$ cat config.mk
export PLATFORM = ihp-sg13g2
export DESIGN_NAME = shk_slave_regs
export DESIGN_NICKNAME = d
export VERILOG_FILES = /design/src/rtl/shk_pkg.sv /design/src/rtl/shk_slv_decode.sv /design/src/rtl/shk_slave_regs.sv
export SDC_FILE = /design/constraint.sdc
export NUM_CORES = 1
export LEC_CHECK = 0
export ABC_AREA = 0
export BUFFER_PORTS_ARGS = -buffer_cell sg13g2_buf_2
export CAP_MARGIN = 20
export CORE_MARGIN = 17
export CORE_UTILIZATION = 47
export CTS_BUF_LIST = sg13g2_buf_4 sg13g2_buf_8
export DETAILED_ROUTE_END_ITERATION = 6
export PLACE_DENSITY_LB_ADDON = 0.25
export SYNTH_ARGS = -nofsm -noshare
export SYNTH_HDL_FRONTEND = slang
export SYNTH_SLANG_ARGS = --single-unit
export TNS_END_PERCENT = 30
$ cat constraint.sdc
create_clock -name i_sys_clk -period 1.6 [get_ports i_sys_clk]
set_clock_uncertainty 0.15 [all_clocks]
set_input_delay 0.16 -clock i_sys_clk [delete_from_list [all_inputs] [get_ports i_sys_clk]]
set_output_delay 0.16 -clock i_sys_clk [all_outputs]
set_load 0.005 [all_outputs]
$ cat src/rtl/shk_pkg.sv
// Shared shake-bus definitions: sync-word field positions, opcodes, status codes and the
// slave FSM state encoding.
package shk_pkg;

    localparam int unsigned SHK_SEL_LSB  = 0;
    localparam int unsigned SHK_SEL_MSB  = 7;
    localparam int unsigned SHK_OP_LSB   = 8;
    localparam int unsigned SHK_OP_MSB   = 9;
    localparam int unsigned SHK_ADDR_LSB = 10;
    localparam int unsigned SHK_ADDR_MSB = 15;
    localparam int unsigned SHK_ADDR_W   = 6;

    localparam logic [1:0] SHK_OP_NOP   = 2'b00;
    localparam logic [1:0] SHK_OP_WRITE = 2'b01;
    localparam logic [1:0] SHK_OP_READ  = 2'b10;
    localparam logic [1:0] SHK_OP_ILL   = 2'b11;

    localparam logic [1:0] SHK_ST_OK       = 2'b00;
    localparam logic [1:0] SHK_ST_BAD_ADDR = 2'b01;
    localparam logic [1:0] SHK_ST_BAD_OP   = 2'b10;

    typedef enum logic [1:0] {
        StIdle,
        StExec,
        StAck,
        StWaitLow
    } shk_state_e;

endpackage

$ cat src/rtl/shk_slv_decode.sv
// Combinational decode of a shake sync word: select hit, address, and the action/status the
// slave register bank should take.
module shk_slv_decode
    import shk_pkg::*;
#(
    parameter int unsigned WD_SHK_SYNC = 16,
    parameter int unsigned P_SLV_ID    = 0,
    parameter int unsigned P_NUM_REG   = 8
) (
    input  logic [WD_SHK_SYNC-1:0] smosi_i,
    output logic                   hit_o,
    output logic [7:0]             sel_o,
    output logic [SHK_ADDR_W-1:0]  addr_o,
    output logic [1:0]             status_o,
    output logic                   wr_reg_o,
    output logic                   rd_reg_o,
    output logic                   rd_sts_o
);

    localparam logic [SHK_ADDR_W-1:0] STS_ADDR = SHK_ADDR_W'(P_NUM_REG);

    logic [1:0] op;

    assign hit_o  = smosi_i[P_SLV_ID];
    assign sel_o  = smosi_i[SHK_SEL_MSB:SHK_SEL_LSB];
    assign op     = smosi_i[SHK_OP_MSB:SHK_OP_LSB];
    assign addr_o = smosi_i[SHK_ADDR_MSB:SHK_ADDR_LSB];

    always_comb begin
        status_o = SHK_ST_OK;
        wr_reg_o = 1'b0;
        rd_reg_o = 1'b0;
        rd_sts_o = 1'b0;
        case (op)
            SHK_OP_NOP: begin
            end
            SHK_OP_WRITE: begin
                // The status word is read-only, so writing it is an address error.
                if (addr_o < STS_ADDR) begin
                    wr_reg_o = 1'b1;
                end else begin
                    status_o = SHK_ST_BAD_ADDR;
                end
            end
            SHK_OP_READ: begin
                if (addr_o < STS_ADDR) begin
                    rd_reg_o = 1'b1;
                end else if (addr_o == STS_ADDR) begin
                    rd_sts_o = 1'b1;
                end else begin
                    status_o = SHK_ST_BAD_ADDR;
                end
            end
            default: status_o = SHK_ST_BAD_OP;
        endcase
    end

endmodule

$ cat src/rtl/shk_slave_regs.sv
// Shake-bus slave endpoint: decodes a request addressed to this slave, accesses a small register
// bank, and answers with a one-cycle wready plus status and read data.
module shk_slave_regs
    import shk_pkg::*;
#(
    parameter int unsigned WD_SHK_SYNC = 16,
    parameter int unsigned WD_SHK_DLAY = 15,
    parameter int unsigned P_SLV_ID    = 0,
    parameter int unsigned P_NUM_REG   = 8
) (
    input  logic                             i_sys_clk,
    input  logic                             i_sys_resetn,
    input  logic                             s_shk_wvalid,
    input  logic [WD_SHK_SYNC-1:0]           s_shk_smosi,
    input  logic [WD_SHK_DLAY-1:0]           s_shk_dmosi,
    output logic                             s_shk_wready,
    output logic [WD_SHK_SYNC-1:0]           s_shk_smiso,
    output logic [WD_SHK_DLAY-1:0]           s_shk_dmiso,
    input  logic [WD_SHK_DLAY-1:0]           i_sts,
    output logic [P_NUM_REG*WD_SHK_DLAY-1:0] o_reg_bus,
    output logic [P_NUM_REG-1:0]             o_reg_wstb
);

    shk_state_e state_q, state_d;

    logic                  dec_hit;
    logic [7:0]            dec_sel;
    logic [SHK_ADDR_W-1:0] dec_addr;
    logic [1:0]            dec_status;
    logic                  dec_wr_reg;
    logic                  dec_rd_reg;
    logic                  dec_rd_sts;

    logic [7:0]             req_sel_q;
    logic [SHK_ADDR_W-1:0]  req_addr_q;
    logic [1:0]             req_status_q;
    logic                   req_wr_reg_q;
    logic                   req_rd_reg_q;
    logic                   req_rd_sts_q;
    logic [WD_SHK_DLAY-1:0] req_data_q;

    logic [WD_SHK_DLAY-1:0] reg_q [P_NUM_REG];
    logic [P_NUM_REG-1:0]   wstb;
    logic [WD_SHK_DLAY-1:0] rd_data;
    logic [WD_SHK_SYNC-1:0] smiso_d;
    logic [WD_SHK_SYNC-1:0] smiso_q;
    logic [WD_SHK_DLAY-1:0] dmiso_q;
    logic                   accept;

    shk_slv_decode #(
        .WD_SHK_SYNC (WD_SHK_SYNC),
        .P_SLV_ID    (P_SLV_ID),
        .P_NUM_REG   (P_NUM_REG)
    ) u_decode (
        .smosi_i  (s_shk_smosi),
        .hit_o    (dec_hit),
        .sel_o    (dec_sel),
        .addr_o   (dec_addr),
        .status_o (dec_status),
        .wr_reg_o (dec_wr_reg),
        .rd_reg_o (dec_rd_reg),
        .rd_sts_o (dec_rd_sts)
    );

    assign accept = (state_q == StIdle) && s_shk_wvalid && dec_hit;

    always_comb begin
        state_d = state_q;
        case (state_q)
            StIdle:    if (accept) state_d = StExec;
            StExec:    state_d = StAck;
            StAck:     state_d = StWaitLow;
            StWaitLow: if (!s_shk_wvalid) state_d = StIdle;
            default:   state_d = StIdle;
        endcase
    end

    always_ff @(posedge i_sys_clk or negedge i_sys_resetn) begin
        if (!i_sys_resetn) begin
            state_q <= StIdle;
        end else begin
            state_q <= state_d;
        end
    end

    // Request is latched on accept so an early wvalid drop cannot corrupt EXEC.
    always_ff @(posedge i_sys_clk or negedge i_sys_resetn) begin
        if (!i_sys_resetn) begin
            req_sel_q    <= '0;
            req_addr_q   <= '0;
            req_status_q <= SHK_ST_OK;
            req_wr_reg_q <= 1'b0;
            req_rd_reg_q <= 1'b0;
            req_rd_sts_q <= 1'b0;
            req_data_q   <= '0;
        end else if (accept) begin
            req_sel_q    <= dec_sel;
            req_addr_q   <= dec_addr;
            req_status_q <= dec_status;
            req_wr_reg_q <= dec_wr_reg;
            req_rd_reg_q <= dec_rd_reg;
            req_rd_sts_q <= dec_rd_sts;
            req_data_q   <= s_shk_dmosi;
        end
    end

    always_comb begin
        wstb = '0;
        for (int unsigned k = 0; k < P_NUM_REG; k++) begin
            wstb[k] = (state_q == StExec) && req_wr_reg_q && (req_addr_q == SHK_ADDR_W'(k));
        end
    end

    always_ff @(posedge i_sys_clk or negedge i_sys_resetn) begin
        if (!i_sys_resetn) begin
            for (int unsigned k = 0; k < P_NUM_REG; k++) begin
                reg_q[k] <= '0;
            end
        end else begin
            for (int unsigned k = 0; k < P_NUM_REG; k++) begin
                if (wstb[k]) begin
                    reg_q[k] <= req_data_q;
                end
            end
        end
    end

    always_comb begin
        rd_data = '0;
        if (req_rd_sts_q) begin
            rd_data = i_sts;
        end
        for (int unsigned k = 0; k < P_NUM_REG; k++) begin
            if (req_rd_reg_q && (req_addr_q == SHK_ADDR_W'(k))) begin
                rd_data = reg_q[k];
            end
        end
        smiso_d = '0;
        smiso_d[SHK_SEL_MSB:SHK_SEL_LSB] = req_sel_q;
        smiso_d[SHK_OP_MSB:SHK_OP_LSB]   = req_status_q;
    end

    always_ff @(posedge i_sys_clk or negedge i_sys_resetn) begin
        if (!i_sys_resetn) begin
            smiso_q <= '0;
            dmiso_q <= '0;
        end else if (state_q == StExec) begin
            smiso_q <= smiso_d;
            dmiso_q <= rd_data;
        end else if ((state_q == StWaitLow) && !s_shk_wvalid) begin
            smiso_q <= '0;
            dmiso_q <= '0;
        end
    end

    always_comb begin
        o_reg_bus = '0;
        for (int unsigned k = 0; k < P_NUM_REG; k++) begin
            o_reg_bus[k*WD_SHK_DLAY +: WD_SHK_DLAY] = reg_q[k];
        end
    end

    assign s_shk_wready = (state_q == StAck);
    assign s_shk_smiso  = smiso_q;
    assign s_shk_dmiso  = dmiso_q;
    assign o_reg_wstb   = wstb;

endmodule

==> metrics.log, run 1 <==
INFO  metric run_status = complete, but fails checks
INFO  metric failed_checks = fanout limit, setup timing
INFO  metric core_area = 33300 sq um
INFO  metric routedLengthmetal2 = 19.7 mm
INFO  metric syn_area = 15900 sq um
INFO  metric timing.setup.critical_path_class = flip-flop to output port
INFO  metric metal3RoutedLength = 19.3 mm
INFO  metric synth_sequential_area_ratio = 0.558
INFO  metric number_of_antenna_violations_at_the_first_check_in_global_routing = 0
INFO  metric clk_latency = 0.31 ns
INFO  metric via_per_inst = 6.27
INFO  metric timing.reg2reg.setup_slack = 0.11 ns
INFO  metric slew_violations = 0
INFO  metric final_layout_size_suffix_gt1_frac = 0.270
INFO  metric routed_wirelength = 40.7 mm
INFO  metric utilization = 0.604
INFO  metric weighted_congestion_at_the_end_of_routability_driven_global_placement = 0.567
INFO  metric flow.area_growth_from_synthesis = 26.4%
INFO  metric pins_over_their_fanout_limit = 1
INFO  metric die_width = 218 microns
INFO  metric maximum_number_of_pins_on_one_net_before_global_route_repair = 17
INFO  metric groute.usage.overall = 0.112
INFO  metric synth_ff_type = dfrbpq_1
INFO  metric maxClockFrequency = 612 MHz
INFO  metric ys_ff_latch = 181
INFO  metric dp_cells = 1035
INFO  metric detail_route.first_pass.iterations = 4
INFO  metric grt_pass1_vias = 7317
INFO  metric cp-end-kind = output port
INFO  metric routed-wl-metal4 = 1.62 mm
INFO  metric antennaDiodeCount = 0
INFO  metric timing_hold_violations_final = 0
INFO  metric ios = 209
INFO  metric final.hold.worst_slack = 0.0598 ns
INFO  metric power.ir.vdd_worst = 11900 uV
INFO  metric most_frequent_cell_after_synthesis = dfrbpq_1
INFO  metric synthesis.instances = 766
INFO  metric holdCritPathClass = input pin to flip-flop
INFO  metric dp_hpwl = 31.0 mm
INFO  metric timing.final.crit_share = 1.02
INFO  metric rsz0062_at_grt = true
INFO  metric detail_route.iter0.violations = 416
INFO  metric postPlaceCellArea = 18000 sq um
INFO  metric numPortBuffers = 202
INFO  metric synth_largest_type_area_fraction = 0.558
INFO  metric leakage = 969 nW
INFO  metric critical_path.max_fanout = 5
INFO  metric tightest_slew = 0.289 ns
INFO  metric clk_transition_reported_paths = 0.03 ns
INFO  metric total_area_of_multi_input_combinational_cells = 5930 sq um
INFO  metric fin_ws = -0.0344 ns
INFO  metric root_cell_of_the_clock_tree = buf_8
INFO  metric via_count = 7155
INFO  metric final-setup-viol-count = 2
INFO  metric ys_top_cells_by_area = dfrbpq_1 (56%), mux2_1 (19%), a22oi_1 (5.6%)
INFO  metric synthesized_area_divided_by_synthesized_cell_count = 20.7 sq um
INFO  metric finalNetCount = 1182
INFO  metric layout.cell_area.non_filler = 20100 sq um
INFO  metric maxCapViolCount = 0
INFO  metric leftover_overflow_at_the_end_of_global_routing = 0
INFO  metric floorplan.tapcells = 0
INFO  metric numClockSinks = 181
INFO  metric drc = 0
INFO  metric crit_required = 1.29 ns
INFO  metric synth.largest_area_cell = dfrbpq_1
INFO  metric final_period_minus_worst_setup_slack = 1.63 ns
INFO  metric yosys_warnings = 1
INFO  metric synth.cells.most_frequent = dfrbpq_1 (181), mux2_1 (165), a22oi_1 (82), buf_1 (48), o21ai_1 (35)
INFO  metric ctsLongestPathBuffers = 3
INFO  metric cts_made_buffers = 49
INFO  metric core.rowCount = 48
INFO  metric final_antenna_net_count = 0
INFO  metric grt_first_pass_wirelength = 59.3 mm
INFO  metric fin_cells = 1142
INFO  metric data_arrival_time_of_the_critical_path = 1.32 ns
INFO  metric wl_per_instance = 35.6 microns
INFO  metric start_util = 0.478
INFO  metric startpoint_type = flip-flop
INFO  metric power-per-cell-area = 681 nW/um^2
INFO  metric cts_tree = built
INFO  metric layout.area.seq = 8870 sq um
INFO  metric die_area = 47500 sq um
INFO  metric synth.lib_cells_used.distinct = 31
INFO  metric die_height = 218 microns
INFO  metric n_fill_cell = 1710
INFO  metric dp_slack = 0.109 ns
INFO  metric cts_max_level = 5
INFO  metric slew-limit-headroom = 0.885
state kept, by name (all words and copies together) (netlist names):
signal,count
req_data_q,15
req_rd_sts_q,1
state_q,2
req_status_q,2
req_wr_reg_q,1
req_addr_q,6
o_reg_bus,120
s_shk_smiso,10
s_shk_dmiso,15
req_rd_reg_q,1
req_sel_q,8
power by group:
group	internal (mW)	switching [mW]
sequential	6.99	0.290
clock	2.26	1.32
combinational	1.16	1.65
worst max-delay path: stages (launching register included):
cell and delay [ns]:
dfrbpq_1 0.17, nor2b_2 0.10, nand3_1 0.11, or2_2 0.19, nor4_2 0.19, buf_4 0.17, buf_8 0.08
cell families after synthesis:
| group | after synthesis | share of synthesized area |
|---|---|---|
| compound gates | 146 | 0.0925 |
| simple gates | 158 | 0.0901 |
| mux | 165 | 0.188 |
| other cells | 1 | 0.000457 |
| buf+inv | 115 | 0.0703 |
| flops | 181 | 0.558 |
per-stage QoR:
step	power, mW	setup TNS (ns)
after CTS	13.7	-0.185
final	13.7	-0.0430
after detailed placement	10.0	0
after global routing	14.2	-0.454
after floorplan	8.98	0
after global placement	10.0	0
final cells by class:
cell class,instances,area share
clock buffer,49,0.0575
timing repair buffer,394,0.192
clock inverter,11,0.00298
sequential,181,0.441
inverter,32,0.00903
multi-input combinational,469,0.295
tie,6,0.00217
final timing paths:
check | end | cells past startpoint | start
worst max-delay path | o_reg_wstb[1] | 6 | state_q[0]$_DFFE_PN0P_
worst max register to register | s_shk_dmiso[7]$_DFFE_PN0P_ | 6 | req_addr_q[0]$_DFFE_PN0P_
min in group asynchronous | req_sel_q[5]$_DFFE_PN0P_ | 2 | i_sys_resetn
max in group asynchronous | s_shk_dmiso[6]$_DFFE_PN0P_ | 3 | i_sys_resetn
worst min-delay path | s_shk_dmiso[5]$_DFFE_PN0P_ | 5 | i_sts[5]
worst min register to register | req_status_q[1]$_DFFE_PN0P_ | 2 | req_status_q[1]$_DFFE_PN0P_
repair_timing:
item,4_1_cts,5_1_grt
pin swaps,2,5
hold endpoints to repair,34,0
gates resized for setup,16,20
hold buffers,32,0
setup endpoints to repair,8,10
setup buffers,2,13
gates cloned,0,0
layer usage:
metal	track usage	vias up	part of all wire
Metal5	0	-	0.0012
Metal4	0.00185	6	0.040
Metal3	0.187	242	0.48
Metal2	0.267	3327	0.48
Metal1	-	3580	-
cell usage in the layout (no fill, tap or decap), types with 3 or more instances in the layout:
cell type      instances
dfrbpq_1             181
nand2b_2               3
buf_1                121
buf_8                 62
dlygate4sd3_1         32
mux2_1               165
or2_1                 19
tielo                  6
nand3_1                4
a22oi_1               82
o21ai_1               35
nor2_2                 6
and2_1                16
nand2b_1              24
buf_4                  7
a21oi_1               29
nor2_1                21
nand4_1                5
buf_2                220
nand2_1               23
inv_1                 41
nor3_1                17
nor2b_1                7
Note: power is estimated with default switching activity, not from simulation.
==> run 2: changes to the inputs <==
--- a/config.mk
+++ b/config.mk
@@ -8,10 +8,12 @@
 export ABC_AREA = 0
 export BUFFER_PORTS_ARGS = -buffer_cell sg13g2_buf_2
 export CAP_MARGIN = 20
+export CORE_ASPECT_RATIO = 1.2
 export CORE_MARGIN = 17
 export CORE_UTILIZATION = 47
 export CTS_BUF_LIST = sg13g2_buf_4 sg13g2_buf_8
 export DETAILED_ROUTE_END_ITERATION = 6
+export HOLD_SLACK_MARGIN = 0.1
 export PLACE_DENSITY_LB_ADDON = 0.25
 export SYNTH_ARGS = -nofsm -noshare
 export SYNTH_HDL_FRONTEND = slang
==> metrics.log, run 2 (synthesized netlist as in run 1, its figures left out) <==
INFO  metric timing.final.crit_share = 1.02 (about the same)
INFO  metric routed-wl-metal4 = 1.51 mm (was 1.62 mm)
INFO  metric maxCapViolCount = 0 (unchanged)
INFO  metric detail_route.first_pass.iterations = 5 (was 4)
INFO  metric startpoint_type = flip-flop (unchanged)
INFO  metric die_height = 235 microns (was 218 microns)
INFO  metric routedLengthmetal2 = 20.5 mm (was 19.7 mm)
INFO  metric finalNetCount = 1209 (was 1182)
INFO  metric die_width = 202 microns (was 218 microns)
INFO  metric core_area = 32900 sq um (was 33300 sq um)
INFO  metric die_area = 47500 sq um (about the same)
INFO  metric start_util = 0.483 (was 0.478)
INFO  metric cts_made_buffers = 49 (unchanged)
INFO  metric dp_cells = 1028 (was 1035)
INFO  metric fin_cells = 1169 (was 1142)
INFO  metric clk_transition_reported_paths = 0.03 ns (about the same)
INFO  metric number_of_antenna_violations_at_the_first_check_in_global_routing = 0 (unchanged)
INFO  metric maximum_number_of_pins_on_one_net_before_global_route_repair = 17 (unchanged)
INFO  metric timing.setup.critical_path_class = flip-flop to output port (unchanged)
INFO  metric numPortBuffers = 202 (unchanged)
INFO  metric cp-end-kind = output port (unchanged)
INFO  metric most-common-layout-cells = buf_2 (215), dfrbpq_1 (179), mux2_1 (165) (was buf_2 (220), dfrbpq_1 (181), mux2_1 (165))
INFO  metric root_cell_of_the_clock_tree = buf_8 (unchanged)
INFO  metric rsz0062_at_grt = true (unchanged)
INFO  metric ctsLongestPathBuffers = 3 (unchanged)
INFO  metric final_antenna_net_count = 0 (unchanged)
INFO  metric grt_pass1_vias = 7514 (was 7317)
INFO  metric pins_over_their_fanout_limit = 1 (unchanged)
INFO  metric layout_commonest_cell = buf_2 (unchanged)
INFO  metric maxClockFrequency = 615 MHz (was 612 MHz)
INFO  metric fin_ws = -0.0252 ns (was -0.0344 ns)
INFO  metric via_per_inst = 6.20 (was 6.27)
INFO  metric largest_reg_flops = 120 (unchanged)
INFO  metric failed_checks = fanout limit, setup timing (unchanged)
INFO  metric floorplan.tapcells = 0 (unchanged)
INFO  metric weighted_congestion_at_the_end_of_routability_driven_global_placement = 0.574 (was 0.567)
INFO  metric leakage = 940 nW (was 969 nW)
INFO  metric holdCritPathClass = flip-flop to flip-flop (was input pin to flip-flop)
INFO  metric crit_required = 1.29 ns (about the same)
INFO  metric clk_latency = 0.31 ns (about the same)
INFO  metric slew-limit-headroom = 0.888 (was 0.885)
INFO  metric leftover_overflow_at_the_end_of_global_routing = 0 (unchanged)
INFO  metric final-setup-viol-count = 2 (unchanged)
INFO  metric grt_first_pass_wirelength = 59.7 mm (was 59.3 mm)
INFO  metric cts_max_level = 5 (unchanged)
INFO  metric routed_wirelength = 40.9 mm (was 40.7 mm)
INFO  metric tightest_slew = 0.281 ns (was 0.289 ns)
INFO  metric power.ir.vdd_worst = 14800 uV (was 11900 uV)
INFO  metric ios = 209 (unchanged)
INFO  metric drc = 0 (unchanged)
INFO  metric via_count = 7247 (was 7155)
INFO  metric timing_hold_violations_final = 0 (unchanged)
INFO  metric power-per-cell-area = 671 nW/um^2 (was 681 nW/um^2)
INFO  metric cts_tree = built (unchanged)
INFO  metric groute.usage.overall = 0.113 (was 0.112)
INFO  metric metal3RoutedLength = 18.8 mm (was 19.3 mm)
INFO  metric dp_slack = 0.0148 ns (was 0.109 ns)
INFO  metric detail_route.iter0.violations = 410 (was 416)
INFO  metric wl_per_instance = 35.0 microns (was 35.6 microns)
INFO  metric run_status = complete, but fails checks (unchanged)
INFO  metric final_period_minus_worst_setup_slack = 1.63 ns (about the same)
INFO  metric numClockSinks = 181 (unchanged)
INFO  metric dp_hpwl = 31.0 mm (about the same)
INFO  metric final.hold.worst_slack = 0.151 ns (was 0.0598 ns)
INFO  metric critical_path.max_fanout = 4 (was 5)
INFO  metric slew_violations = 0 (unchanged)
INFO  metric final_layout_size_suffix_gt1_frac = 0.264 (was 0.270)
INFO  metric data_arrival_time_of_the_critical_path = 1.32 ns (about the same)
INFO  metric core.rowCount = 52 (was 48)
INFO  metric flow.area_growth_from_synthesis = 28.6% (was 26.4%)
INFO  metric antennaDiodeCount = 0 (unchanged)
-- run 2: cell types whose count changed in the layout (fill, tap and decap cells not counted), sizes merged --
cell | previous run | this run
buf | 411 | 420
dlygate4sd3 | 32 | 50
-- run 2: area by class of cell --
cell class / count / area (sq um)
Timing Repair Buffer: 421 / 4190
Sequential cell: 181 / 8870
Multi-Input combinational cell: 469 / 5940
Fill cell: 1615 / 12500
Inverter: 32 / 185
Clock inverter: 11 / 59.9
Tie cell: 6 / 43.5
Clock buffer: 49 / 1160
-- run 2: what timing repair did --
| action | CTS | global route |
|---|---|---|
| hold endpoints to repair | 55 | 2 |
| resized for setup | 22 | 25 |
| setup endpoints to repair | 8 | 43 |
| setup buffers | 4 | 28 |
| hold buffers | 49 | 1 |
| pin swaps | 5 | 8 |
-- run 2: final timing paths --
check                                                start                          to  slack (ns)  cells after the start
worst min register to register  s_shk_smiso[4]$_DFFE_PN0P_  s_shk_smiso[4]$_DFFE_PN0P_        0.15                      2
min in group asynchronous                     i_sys_resetn  s_shk_smiso[6]$_DFFE_PN0P_        0.43                      3
worst max-delay path                state_q[0]$_DFFE_PN0P_               o_reg_wstb[1]       -0.03                      6
worst min-delay path            s_shk_smiso[4]$_DFFE_PN0P_  s_shk_smiso[4]$_DFFE_PN0P_        0.15                      2
worst max register to register      state_q[0]$_DFFE_PN0P_   o_reg_bus[22]$_DFFE_PN0P_        0.02                      7
max in group asynchronous                     i_sys_resetn   o_reg_bus[94]$_DFFE_PN0P_        0.41                      4
-- run 2: critical path, cell delays in order (launching register included) --
cell	delay, ns
dfrbpq_1	0.18
nor2b_2	0.11
nand3_1	0.13
or2_1	0.19
nor4_2	0.21
buf_8	0.13
buf_8	0.07
-- run 2: power breakdown --
part           switching [mW]  internal, mW
clock network            1.32          2.26
logic                    1.64          1.20
registers               0.292          6.99
-- run 2: per-stage QoR --
| step | power [mW] | instance area (sq um) | utilization | TNS, ns |
|---|---|---|---|---|
| 3_5_place_dp | 10.0 | 17900 | 0.545 | 0 |
| 5_1_grt | 14.2 | 20400 | 0.621 | -0.966 |
| 2_1_floorplan | 8.98 | 15900 | - | 0 |
| 6_report | 13.7 | 20400 | 0.621 | -0.0475 |
| 4_1_cts | 13.7 | 20100 | 0.610 | -0.0588 |
| 3_3_place_gp | 9.96 | 17900 | 0.545 | 0 |
-- run 2: layer usage --
layer   track usage  vias up  share of wire
Metal5            0        -        0.00037
Metal4      0.00465        4          0.037
Metal3        0.185      220           0.46
Metal1            -     3639              -
Metal2        0.275     3384           0.50
